==> src/rtl/dma_engine_pkg.sv <==
// Shared constants and state encoding for the device-side DMA engine.
// Default address/length/burst match what the CPU-side DMA manager issues.
package dma_engine_pkg;

  localparam int          DMA_WORD_SIZE = 16;
  localparam logic [15:0] DMA_ADDRESS   = 16'h01f4;
  localparam int          DMA_LENGTH    = 12;
  localparam int          DMA_BURST     = 4;

  typedef enum logic [2:0] {
    ST_IDLE    = 3'd0,
    ST_REQ     = 3'd1,
    ST_XFER    = 3'd2,
    ST_GAP     = 3'd3,
    ST_RELEASE = 3'd4,
    ST_DONE    = 3'd5
  } dma_state_e;

  // Counter width able to hold 0..n-1, never narrower than one bit.
  function automatic int unsigned cnt_width(input int unsigned n);
    return (n < 2) ? 1 : $clog2(n);
  endfunction

endpackage

==> src/rtl/dma_engine_if.sv <==
// Command, bus-arbitration, device-buffer and memory-write signals of the DMA engine.
// master = the engine itself, slave = manager/memory/device side.
interface dma_engine_if #(
  parameter int WIDTH = 16
);

  logic             cmd_valid;
  logic [WIDTH-1:0] cmd_addr;
  logic             bus_request;
  logic             bus_grant;
  logic             dma_end;
  logic             busy;
  logic [7:0]       dev_rd_idx;
  logic [WIDTH-1:0] dev_rd_data;
  logic             mem_write;
  logic [WIDTH-1:0] mem_addr;
  logic [WIDTH-1:0] mem_wdata;
  logic             mem_ready;

  modport master (
    input  cmd_valid, cmd_addr, bus_grant, dev_rd_data, mem_ready,
    output bus_request, dma_end, busy, dev_rd_idx, mem_write, mem_addr, mem_wdata
  );

  modport slave (
    output cmd_valid, cmd_addr, bus_grant, dev_rd_data, mem_ready,
    input  bus_request, dma_end, busy, dev_rd_idx, mem_write, mem_addr, mem_wdata
  );

endinterface

==> src/rtl/dma_engine.sv <==
// Device-side DMA engine: requests the bus and writes LENGTH device-buffer words
// to memory in bursts of BURST, then releases the bus and pulses dma_end.
//
// state      | meaning
// -----------+-----------------------------------------------------------
// ST_IDLE    | waiting for cmd_valid; all outputs quiet
// ST_REQ     | bus_request high, waiting for bus_grant
// ST_XFER    | writing words; mem_write follows bus_grant
// ST_GAP     | one idle cycle between bursts (mem_write=0)
// ST_RELEASE | bus_request dropped, waiting for bus_grant to fall
// ST_DONE    | dma_end pulse, back to ST_IDLE
module dma_engine
  import dma_engine_pkg::*;
#(
  parameter int WORD_SIZE = DMA_WORD_SIZE,
  parameter int LENGTH    = DMA_LENGTH,
  parameter int BURST     = DMA_BURST
) (
  input logic          clk,
  input logic          reset,
  dma_engine_if.master bus
);

  localparam int unsigned       BW         = cnt_width(BURST);
  localparam logic [7:0]        LAST_IDX   = 8'(LENGTH - 1);
  localparam logic [BW-1:0]     BURST_LAST = BW'(BURST - 1);

  dma_state_e           state_q;
  logic [WORD_SIZE-1:0] base_q;
  logic [WORD_SIZE-1:0] addr_q;
  logic [7:0]           idx_q;
  logic [BW-1:0]        burst_q;
  logic                 bus_req_q;
  logic                 busy_q;
  logic                 dma_end_q;
  logic                 wr_en_q;

  logic                 mem_write;
  logic                 accept;
  logic [7:0]           idx_d;
  logic [WORD_SIZE-1:0] addr_d;

  assign mem_write = wr_en_q & bus_req_q & bus.bus_grant;
  assign accept    = mem_write & bus.mem_ready;
  assign idx_d     = idx_q + 8'd1;
  // Address is recomputed from the base so it wraps cleanly modulo 2^WORD_SIZE.
  assign addr_d    = base_q + WORD_SIZE'(idx_d);

  always_ff @(posedge clk) begin
    if (reset) begin
      state_q   <= ST_IDLE;
      base_q    <= '0;
      addr_q    <= '0;
      idx_q     <= '0;
      burst_q   <= '0;
      bus_req_q <= 1'b0;
      busy_q    <= 1'b0;
      dma_end_q <= 1'b0;
      wr_en_q   <= 1'b0;
    end else begin
      dma_end_q <= 1'b0;
      case (state_q)
        ST_IDLE: begin
          if (bus.cmd_valid) begin
            base_q    <= bus.cmd_addr;
            addr_q    <= bus.cmd_addr;
            idx_q     <= '0;
            burst_q   <= '0;
            busy_q    <= 1'b1;
            bus_req_q <= 1'b1;
            state_q   <= ST_REQ;
          end
        end
        ST_REQ: begin
          if (bus.bus_grant) begin
            wr_en_q <= 1'b1;
            state_q <= ST_XFER;
          end
        end
        ST_XFER: begin
          // Without an accept (stall or grant loss) address and index simply hold.
          if (accept) begin
            idx_q  <= idx_d;
            addr_q <= addr_d;
            if (idx_q == LAST_IDX) begin
              wr_en_q   <= 1'b0;
              bus_req_q <= 1'b0;
              state_q   <= ST_RELEASE;
            end else if (burst_q == BURST_LAST) begin
              burst_q <= '0;
              wr_en_q <= 1'b0;
              state_q <= ST_GAP;
            end else begin
              burst_q <= burst_q + 1'b1;
            end
          end
        end
        ST_GAP: begin
          wr_en_q <= 1'b1;
          state_q <= ST_XFER;
        end
        ST_RELEASE: begin
          if (!bus.bus_grant) begin
            busy_q    <= 1'b0;
            dma_end_q <= 1'b1;
            state_q   <= ST_DONE;
          end
        end
        ST_DONE: begin
          state_q <= ST_IDLE;
        end
        default: begin
          state_q   <= ST_IDLE;
          wr_en_q   <= 1'b0;
          bus_req_q <= 1'b0;
          busy_q    <= 1'b0;
        end
      endcase
    end
  end

  assign bus.bus_request = bus_req_q;
  assign bus.dma_end     = dma_end_q;
  assign bus.busy        = busy_q;
  assign bus.dev_rd_idx  = idx_q;
  assign bus.mem_write   = mem_write;
  assign bus.mem_addr    = addr_q;
  assign bus.mem_wdata   = bus.dev_rd_data;

endmodule

==> src/flat_wrapper.sv <==
// flat-port wrapper written by rule: the top's interface ports become plain ports
module dma_engine_flat import dma_engine_pkg::*;
#(
  parameter int WORD_SIZE = DMA_WORD_SIZE,
  parameter int LENGTH    = DMA_LENGTH,
  parameter int BURST     = DMA_BURST
)
  (clk, reset, bus_cmd_valid, bus_cmd_addr, bus_bus_grant, bus_dev_rd_data, bus_mem_ready, bus_bus_request, bus_dma_end, bus_busy, bus_dev_rd_idx, bus_mem_write, bus_mem_addr, bus_mem_wdata);
  dma_engine_if #(.WIDTH(DMA_WORD_SIZE)) bus_i ();
  input logic clk;
  input logic reset;
  input wire logic [$bits(bus_i.cmd_valid)-1:0] bus_cmd_valid;
  input wire logic [$bits(bus_i.cmd_addr)-1:0] bus_cmd_addr;
  input wire logic [$bits(bus_i.bus_grant)-1:0] bus_bus_grant;
  input wire logic [$bits(bus_i.dev_rd_data)-1:0] bus_dev_rd_data;
  input wire logic [$bits(bus_i.mem_ready)-1:0] bus_mem_ready;
  output wire logic [$bits(bus_i.bus_request)-1:0] bus_bus_request;
  output wire logic [$bits(bus_i.dma_end)-1:0] bus_dma_end;
  output wire logic [$bits(bus_i.busy)-1:0] bus_busy;
  output wire logic [$bits(bus_i.dev_rd_idx)-1:0] bus_dev_rd_idx;
  output wire logic [$bits(bus_i.mem_write)-1:0] bus_mem_write;
  output wire logic [$bits(bus_i.mem_addr)-1:0] bus_mem_addr;
  output wire logic [$bits(bus_i.mem_wdata)-1:0] bus_mem_wdata;
  assign bus_i.cmd_valid = bus_cmd_valid;
  assign bus_i.cmd_addr = bus_cmd_addr;
  assign bus_i.bus_grant = bus_bus_grant;
  assign bus_i.dev_rd_data = bus_dev_rd_data;
  assign bus_i.mem_ready = bus_mem_ready;
  assign bus_bus_request = bus_i.bus_request;
  assign bus_dma_end = bus_i.dma_end;
  assign bus_busy = bus_i.busy;
  assign bus_dev_rd_idx = bus_i.dev_rd_idx;
  assign bus_mem_write = bus_i.mem_write;
  assign bus_mem_addr = bus_i.mem_addr;
  assign bus_mem_wdata = bus_i.mem_wdata;
  dma_engine #(.WORD_SIZE(WORD_SIZE), .LENGTH(LENGTH), .BURST(BURST)) u_core (.clk(clk), .reset(reset), .bus(bus_i));
endmodule
==> config.mk <==
export PLATFORM = asap7
export DESIGN_NAME = dma_engine_flat
export DESIGN_NICKNAME = d
export VERILOG_FILES = /design/src/rtl/dma_engine_pkg.sv /design/src/rtl/dma_engine_if.sv /design/src/rtl/dma_engine.sv /design/src/flat_wrapper.sv
export SDC_FILE = /design/constraint.sdc
export NUM_CORES = 1
export LEC_CHECK = 0
export ABC_AREA = 1
export BUFFER_PORTS_ARGS = -buffer_cell BUFx4_ASAP7_75t_R
export CAP_MARGIN = 20
export CORE_ASPECT_RATIO = 1.5
export CORE_MARGIN = 1.2
export CORE_UTILIZATION = 32
export CORNER = TC
export CTS_CLUSTER_DIAMETER = 30
export CTS_CLUSTER_SIZE = 16
export DETAILED_ROUTE_END_ITERATION = 8
export PLACE_DENSITY_LB_ADDON = 0.2
export RECOVER_POWER = 50
export SKIP_LAST_GASP = 1
export SYNTH_ARGS = -nofsm -noshare
export SYNTH_HDL_FRONTEND = slang
export SYNTH_SLANG_ARGS = --single-unit
==> constraint.sdc <==
# times in ps, capacitances in fF
create_clock -name clk -period 329 [get_ports clk]
set_clock_uncertainty 10 [all_clocks]
set_input_delay 65.8 -clock clk [delete_from_list [all_inputs] [get_ports clk]]
set_output_delay 65.8 -clock clk [all_outputs]
set_load 5 [all_outputs]
==> results.toml, run 1 <==
[run_status]
outcome = "finished with violations"
violations = "negative setup slack"

[power]
total_power_mw = 0.7638
power_density_nw_per_um2 = 12680
p_comb_share_pct = 49.8
clkPwrFrac_pct = 13.1
switching_power_mw = 0.3016
leakagePower_nw = 58.50
internal-power_mw = 0.4621
power.switching_fraction_pct = 39.49
vdd_drop_max_uv = 3514
p_seq_share_pct = 37.0

[timing]
finalCritPeriodShare_pct = 112.8
max_slew_margin_pct = 74.58
setup_tns_ps = -450.0
max_freq_ghz = 2.694
hold_viol_final = 0
finalCriticalPeriod_ps = 371.2
rsz0062_at_grt = "true"
setup_violations = 18
worstMarginPinSlew_ps = 81.36
holdWs_ps = 23.27
setup_slack_ps = -42.17
slew_viol_final = 0

[setup_path]
cp_cell_sequence = "BUFx6f -> NOR2x2 -> BUFx6f -> NAND2x2 -> BUFx6f -> AOI21x1 -> OAI21x1 -> NAND2x2 -> AOI21x1 -> AOI21x1 -> INVx2 -> AOI21x1 -> OAI21x1 -> AOI21x1"
required_ps = 366
critical_path_class = "reg -> reg"
worst_path_max_delay_cell = "DFFHQNx2"
reg2reg_from = "u_core.bus.dev_rd_idx[0]"
critPathCaptureType = "flip-flop"
path_common_cell = "AOI21x1"
max_stage_delay_ps = 74
crit_start = "u_core.bus.dev_rd_idx[0]"
path_max_fanout = 6
crit_arrival_ps = 409
cp-start-kind = "flip-flop"

[layout]
syn2layout_area_growth_pct = 22.59
n_antenna_cell = 0
finalNetCount = 530
utilization_pct = 40.37
register_area_um2 = 14.30
layout-drive-gt1-share_pct = 43.38
multiInputGateArea_um2 = 29.63
fill_cells = 813

[detailed_routing]
avgViaCountPerCell = 6.012
drtPass1Iterations = 3
antenna_left = 0
dr.first_iter.drc_count = 56
remaining_drc_errors = 0
wl_um = 1089
wl_per_cell_um = 1.812
vias = 3613

[synthesis]
synth_most_common_cell = "INVx1"
synth_commonest_cells = "INVx1 (60), DFFHQNx1 (49), OA21x2 (42)"
yosys.area_share.simple_pct = 24.99
synth-compound-area-share_pct = 31.46
synth_nets = 458
avgSynthCellArea_um2 = 0.1172
synth_ff_type = "DFFHQNx1"
synth_fa_ha_area_share_pct = 0.8311
synth_comb_area_leader = "compound AO/OA/AOI/OAI gates"
yosysTopAreaCellShare_pct = 29.09
ys_top_cells_by_area = "DFFHQNx1 (29%), OA21x2 (8.7%), AOI21x1 (8.3%), AO21x1 (5.5%), INVx1 (5.3%)"
synth-xor-area-share_pct = 2.375
synth.ff_latch_count = 49
synthDistinctLibCells = 34
synth_area_um2 = 49.12
synthCells = 419
seq_area_frac_synth_pct = 29.09
yosys_warnings = 1
async_flop_share_pct = 0
synth_area_leader_cell = "DFFHQNx1"

[clock_network]
cts-root-buf = "BUFx4"
clock_sinks = 49
clk_pin_slew_ps = 28
htreeDepth = 2
hold_buffers = 0
cts-buffers-inserted = 5
cts_buffer_depth = 2
cts_tree = "done"
clkLatencyLatePin_ps = 59

[floorplan]
core-area_um2 = 149.2
ioPinCount = 81
die_area_um2 = 219.9
fp.dieW_um = 12.52
dieHeight_um = 17.57
rows = 55
start_util_pct = 32.93

[placement]
numPortBuffers = 48
place_congestion = 0.5530
place_ws_ps = -54.65
dpl.hpwl_um = 865.3

[worst_hold_path]
hp-start = "bus_cmd_addr[12]"
hold_class = "in -> reg"

[global_routing]
grt_util_all_layers_pct = 6.220
m3_usage_pct = 14.81
grt_overflow_total = 0
grt_max_degree = 32
grtUsagem4_pct = 1.409
grt.busiest_layer = "M3"
grt_pass1_vias = 3660
use_m2_pct = 11.52
grt_pass1_wl_um = 1735

[job]
maxCapViolCount = 0
## power groups by stage
| stage | clock (mW) | sequential (mW) | combinational (mW) |
|---|---|---|---|
| after floorplan | 0 | 0.291 | 0.305 |
| after global placement | 0 | 0.292 | 0.378 |
| after detailed placement | 0 | 0.292 | 0.379 |
| after CTS | 0.103 | 0.284 | 0.381 |
| after global routing | 0.108 | 0.286 | 0.400 |
| final | 0.100 | 0.283 | 0.381 |
## timing repair
item                       in CTS  in global routing
pin swaps                      23                 17
resized for setup               4                  4
setup buffers                   5                  3
setup endpoints to repair      12                 18
## routing by layer
metal / vias to the layer above / wire [µm] / share of wire [%]
M7: - / 0 / 0
M6: 0 / 1 / 0.092
M5: 10 / 36 / 3.3
M4: 48 / 54 / 5.0
M3: 127 / 616 / 57
M2: 1943 / 380 / 35
M1: 1485 / - / -
## cell families (layout without fill, tap and decap cells)
group,count (synthesis),after routing
compound gates,144,144
buf+inv,98,170
xor+xnor,7,7
fa+ha+maj,2,2
flops,49,49
simple gates,119,119
## final timing paths
check / endpoint / slack [ps] / depth (start not counted)
max reg2reg: u_core.bus.mem_addr[14] / -42 / 14
min: u_core.bus.mem_addr[12] / 23 / 3
max: u_core.bus.mem_addr[14] / -42 / 14
min reg2reg: u_core.burst_q[1] / 54 / 1
## sequential cells by signal (all words and copies together), names as in the netlist
| signal | cells |
|---|---|
| u_core.base_q | 16 |
| u_core.bus.mem_addr | 16 |
| u_core.bus.dev_rd_idx | 8 |
| u_core.state_q | 3 |
| u_core.burst_q | 2 |
| u_core.bus.bus_request | 1 |
| u_core.bus.busy | 1 |
| u_core.bus.dma_end | 1 |
| u_core.wr_en_q | 1 |
## stage by stage
stage | area (µm²) | instances
3_3_place_gp | 58.57 | 589
4_1_cts | 59.97 | 600
3_5_place_dp | 58.57 | 589
6_report | 60.22 | 601
2_1_floorplan | 49.13 | 419
5_1_grt | 60.22 | 601
## cell usage in the layout (no fill, tap or decap), types with 4 or more instances in the layout
master and instances:
INVx2 5, OAI21x1 19, OA21x2 42, AO21x1 30
NAND2x2 6, AND3x1 11, BUFx3 44, AOI21x1 35
BUFx4 53, OR2x2 4, INVx1 61, NAND2x1 27
NOR2x2 10, NOR3x1 8, AND2x2 24, DFFHQNx1 48
OA211x2 9, NOR2x1 22
## critical path: cells and delay by family, from the launching register on
| kind | cells | cell delay, ps |
|---|---|---|
| AO/OA/AOI/OAI | 7 | 136 |
| AND/OR/NAND/NOR | 3 | 44 |
| flip-flops | 1 | 74 |
| buffers and inverters | 4 | 89 |
## layout make-up
type	count	share of cell area (%)
clock buffer	6	1.186
clock inverter	1	0.1211
inverter	67	5.036
multi-input combinational	272	49.20
sequential	49	23.75
tap	110	5.327
timing repair buffer	96	15.38
Power figures use the tool's default switching activity.
==> run 2, diff against run 1 <==
- PLACE_DENSITY_LB_ADDON: 0.2 -> 0.25
==> run 2 against run 1 <==
Net effect: the flow still finishes with violations (negative setup slack); worst setup slack lost 1.2 ps; die area is the same; count of clock-buffer cells in the layout is the same; routed wire length grew 0.64%; cell area grew 1.4%; register-to-register slack is essentially flat; sequential power is essentially flat; sequential cell count is the same; maximum frequency shrank 0.31%; sequential share of layout area shrank 0.33 points; total power grew 1.4%; critical path type unchanged; largest power group unchanged.
==> results.toml, run 2 (synthesis gave the netlist of run 1 again) <==
[run_status]
outcome = "finished with violations"
violations = "negative setup slack"

[layout]
syn2layout_area_growth_pct = 24.34
multiInputGateArea_um2 = 29.76
layout_commonest_cell = "INVx1"
layout_common_cells = "INVx1 (61), BUFx4 (53), DFFHQNx1 (48)"
finalNetCount = 535
n_antenna_cell = 0
register_area_um2 = 14.30
fill_cells = 795
layout-drive-gt1-share_pct = 43.86
utilization_pct = 40.95

[clock_network]
cts_tree = "done"
cts-root-buf = "BUFx4"
clock_sinks = 49
hold_buffers = 0
htreeDepth = 2
clk_pin_slew_ps = 32
cts-buffers-inserted = 5
cts_buffer_depth = 2
clkLatencyLatePin_ps = 61

[placement]
numPortBuffers = 48
place_congestion = 0.5509
dpl.hpwl_um = 861.1

[worst_hold_path]
hp-start = "reset"
hold_class = "in -> reg"

[timing]
max_freq_ghz = 2.686
rsz0062_at_grt = "true"
setup_violations = 12
finalCritPeriodShare_pct = 113.2
finalCriticalPeriod_ps = 372.3
hold_viol_final = 0
max_slew_margin_pct = 73.71
setup_tns_ps = -445.5
setup_slack_ps = -43.34
worstMarginPinSlew_ps = 84.13
slew_viol_final = 0

[setup_path]
rrSetupSlack_ps = -43
worst_r2r_endpoint = "u_core.bus.mem_addr[15]"
crit_start = "u_core.bus.dev_rd_idx[0]"
max_stage_delay_ps = 76
crit_buf_inv = 4
cp_cell_sequence = "BUFx6f -> NOR2x2 -> BUFx6f -> NAND3x2 -> BUFx3 -> NAND2x2 -> XOR2x1 -> INVx2 -> NOR2x2 -> AOI21x1 -> OAI21x1 -> OR2x2 -> NAND2x1 -> AOI21x1"
critical_path_class = "reg -> reg"
required_ps = 368
worst_path_max_delay_cell = "DFFHQNx2"
path_max_fanout = 7
critPathTopFamily = "simple AND/OR/NAND/NOR gates"
r2r_cells = 14
reg2reg_from = "u_core.bus.dev_rd_idx[0]"
cp-start-kind = "flip-flop"
worst-path-stages = 14
critPathCaptureType = "flip-flop"
crit_path_end = "u_core.bus.mem_addr[15]"
crit_arrival_ps = 411

[detailed_routing]
wl_per_cell_um = 1.806
drtPass1Iterations = 3
vias = 3632
avgViaCountPerCell = 5.984
antenna_left = 0
wl_um = 1096
remaining_drc_errors = 0
dr.first_iter.drc_count = 28

[floorplan]
rows = 55
fp.dieW_um = 12.52
ioPinCount = 81
dieHeight_um = 17.57
core-area_um2 = 149.2
start_util_pct = 32.93
die_area_um2 = 219.9

[global_routing]
grt_util_all_layers_pct = 6.317
grt_pass1_wl_um = 1747
grt_overflow_total = 0
grt_pass1_vias = 3606
grt_max_degree = 22

[power]
leakagePower_nw = 60.06
total_power_mw = 0.7747
power_density_nw_per_um2 = 12680
vdd_drop_max_uv = 3518

[job]
maxCapViolCount = 0
run 2: timing repair:
action	CTS	global route
gates cloned	0	0
pin swaps	32	17
setup endpoints to repair	12	16
setup buffers	8	4
gates resized for setup	4	2
run 2: worst reg2reg max path, delay by kind of cell (launching register included):
| family | cells | stage delay, ps |
|---|---|---|
| buffers and inverters | 4 | 94 |
| DFF | 1 | 76 |
| AOI/OAI and AO/OA | 3 | 51 |
| and+or+nand+nor | 6 | 96 |
| xor gates and xnor gates | 1 | 34 |
run 2: worst min path at each step:
stage                         endpoint  slack (ps)  cells past startpoint
2_1_floorplan        u_core.burst_q[1]          50                      1
3_3_place_gp         u_core.burst_q[1]          53                      1
3_5_place_dp         u_core.burst_q[1]          53                      1
4_1_cts        u_core.bus.mem_addr[11]          20                      3
5_1_grt               u_core.base_q[3]          19                      2
6_report        u_core.bus.mem_addr[8]          21                      2
run 2: stage by stage:
stage | setup slack (ps) | cells | hold slack, ps | cell area [µm²]
2_1_floorplan | -52.71 | 419 | 50.05 | 49.13
3_3_place_gp | -46.81 | 590 | 52.89 | 58.71
3_5_place_dp | -53.48 | 590 | 53.48 | 58.71
4_1_cts | -45.99 | 604 | 19.93 | 60.61
5_1_grt | -61.49 | 607 | 18.55 | 61.08
6_report | -43.34 | 607 | 21.13 | 61.08
run 2: layout make-up:
cell class | instances | share of cell area [%]
clock inverters | 2 | 0.3342
inverters | 67 | 4.965
flip-flops and latches | 49 | 23.42
well taps | 110 | 5.252
multi-input cells | 272 | 48.72
repair buffers | 101 | 16.14
clock buffers | 6 | 1.170
run 2: layer usage:
layer	vias to the layer above	wire [µm]	global-route usage, %
M5	4	37	2.031
M7	-	0	0
M2	1968	391	12.09
M1	1496	-	-
M3	111	605	14.36
M4	53	61	1.835
M6	0	0	0.08787
run 2: where the power goes:
part / internal (mW) / total (mW) / switching (mW) / leakage (nW)
clock network: 0.0444 / 0.110 / 0.0656 / 1.16
logic: 0.168 / 0.381 / 0.213 / 47.9
registers: 0.252 / 0.284 / 0.0317 / 11.0
total: 0.465 / 0.775 / 0.310 / 60.1
==> run 3, diff against run 2 <==
- ABC_AREA: 1 -> not set
- GPL_TIMING_DRIVEN: not set -> 0
==> run 3 against run 2 <==
Net effect: the run still ends with negative setup slack unresolved; hold slack improved by 3.6 ps; global-route usage increased by 0.64 points; largest cell class unchanged; cell count decreased by 6.8%; synthesized cell count decreased by 10%; critical endpoint unchanged.
==> results.toml, run 3 <==
[run_status]
outcome = "finished with violations"
violations = "negative setup slack"

[synthesis]
synth_most_common_cell = "DFFHQNx1"
synth_area_leader_cell = "DFFHQNx1"
synth_ff_type = "DFFHQNx1"
synth_commonest_cells = "DFFHQNx1 (49), INVx1 (44), BUFx2 (41)"
async_flop_share_pct = 0
synthDistinctLibCells = 32
avgSynthCellArea_um2 = 0.1230
synth_nets = 415
synthCells = 376
synth_area_um2 = 46.25
yosysTopAreaCellShare_pct = 30.90
yosys_warnings = 1
ys_top_cells_by_area = "DFFHQNx1 (31%), OA211x2 (7.6%), BUFx2 (6.5%), OA21x2 (5.3%), XNOR2x2 (5.2%)"
synth.ff_latch_count = 49
seq_area_frac_synth_pct = 30.90

[setup_path]
critPathCaptureType = "flip-flop"
path_common_cell = "OA21x2"
cp-start-kind = "flip-flop"
max_stage_delay_ps = 69
critical_path_class = "reg -> reg"
path_max_fanout = 10
cp_cell_sequence = "BUFx6f -> OR5x1 -> OA21x2 -> OA21x2 -> OR3x1 -> OA21x2 -> OR5x1 -> XOR2x2 -> OA211x2"
crit_arrival_ps = 476
worst_path_max_delay_cell = "OR5x1"
critPathTopFamily = "simple AND/OR/NAND/NOR gates"
required_ps = 368
crit_buf_inv = 1

[timing]
setup_violations = 14
setup_tns_ps = -1111
rsz0062_at_grt = "true"
max_freq_ghz = 2.285
finalCritPeriodShare_pct = 133.0
setup_slack_ps = -108.5
max_slew_margin_pct = 71.43
finalCriticalPeriod_ps = 437.5
worstMarginPinSlew_ps = 91.43
holdWs_ps = 24.70
hold_viol_final = 0
slew_viol_final = 0

[floorplan]
die_area_um2 = 209.2
rows = 53
ioPinCount = 81
fp.dieW_um = 12.22
start_util_pct = 33.25
core-area_um2 = 139.1
dieHeight_um = 17.12

[global_routing]
grt_overflow_total = 0
grt_pass1_wl_um = 1870
grt_max_degree = 15
grt_util_all_layers_pct = 6.961
grt_pass1_vias = 3518

[clock_network]
cts_buffer_depth = 2
clock_sinks = 49
clkLatencyLatePin_ps = 60
clk_pin_slew_ps = 30
cts-root-buf = "BUFx4"
cts-buffers-inserted = 5
cts_tree = "done"
hold_buffers = 0
htreeDepth = 2

[power]
total_power_mw = 0.7379
vdd_drop_max_uv = 2738
leakagePower_nw = 55.66
power_density_nw_per_um2 = 12680

[placement]
place_congestion = 0.5314
place_ws_ps = -141.3
placed_cell_area_um2 = 55.90
numPortBuffers = 64
dpl.hpwl_um = 903.5
dp.cells = 546

[layout]
n_antenna_cell = 0
fill_cells = 755
finalNetCount = 498
layout_commonest_cell = "BUFx4"
syn2layout_area_growth_pct = 25.82
utilization_pct = 41.83
layout_common_cells = "BUFx4 (69), DFFHQNx1 (49), INVx1 (43)"
stdcell_area_um2 = 58.19
fin_cells = 566
layout-drive-gt1-share_pct = 50.00

[detailed_routing]
dr.first_iter.drc_count = 96
antenna_left = 0
vias = 3700
drtPass1Iterations = 2
wl_per_cell_um = 2.134
avgViaCountPerCell = 6.537
wl_um = 1208
remaining_drc_errors = 0

[worst_hold_path]
hold_class = "in -> reg"

[job]
maxCapViolCount = 0
run 3: changes by cell type after synthesis, sizes merged, moves of 12 or more:
cell / delta
OAI21: -14
OA211: +21
NOR2: -15
OR3: +19
INV: -23
OA21: -18
NAND2: -16
XNOR2: +15
AND2: -12
AOI21: -25
AO21: -14
run 3: kinds of logic after synthesis:
family          count (synthesis)  synth area share (%)
xor+xnor                       22                 7.661
compound gates                110                 28.12
fa+ha+maj                       5                 1.734
flops                          49                 30.90
simple gates                  104                 20.65
buf+inv                        86                 10.94
run 3: repair_timing:
action	4_1_cts	5_1_grt
setup buffers	9	3
pin swaps	9	4
resized for setup	3	3
endpoints found under the setup margin	16	26
run 3: cell type report:
cell class	count	area, µm²	share of cell area [%]
clock buffers	7	0.6998	1.203
well taps	106	3.091	5.312
inverters	44	1.939	3.332
clock inverters	1	0.07290	0.1253
repair buffers	76	7.757	13.33
multi-input cells	241	27.10	46.58
flip-flops and latches	49	14.29	24.56
plain buffers	42	3.237	5.563
run 3: routing by layer:
metal  share of wire [%]  routed length [µm]  vias to the layer above  global-route usage [%]
M1                     -                   -                     1454                       -
M2                    37                 448                     2004                   14.50
M3                    52                 628                      199                   15.11
M4                   7.4                  89                       43                   1.838
M5                   3.4                  41                        0                   2.103
M6                     0                   0                        0                       0
M7                     0                   0                        -                       0
run 3: worst register-to-register path, stage by stage, from the launching register on:
cell and delay, ps:
DFFHQNx1 57, BUFx6f 25, OR5x1 70, OA21x2 44
OA21x2 31, OR3x1 43, OA21x2 36, OR5x1 48
XOR2x2 36, OA211x2 25
run 3: final timing paths:
kind                                  from                       to  slack [ps]  depth (start not counted)
setup / recovery  u_core.bus.dev_rd_idx[3]  u_core.bus.mem_addr[15]        -109                          9
setup reg to reg  u_core.bus.dev_rd_idx[3]  u_core.bus.mem_addr[15]        -109                          9
hold / removal               bus_bus_grant       u_core.bus.dma_end          25                          3
hold reg to reg          u_core.base_q[15]        u_core.base_q[15]          55                          1
run 3: report_power, final:
group          switching (mW)  internal, mW
Combinational           0.193         0.172
Clock                  0.0608        0.0375
Sequential             0.0307         0.244
Total                   0.285         0.453
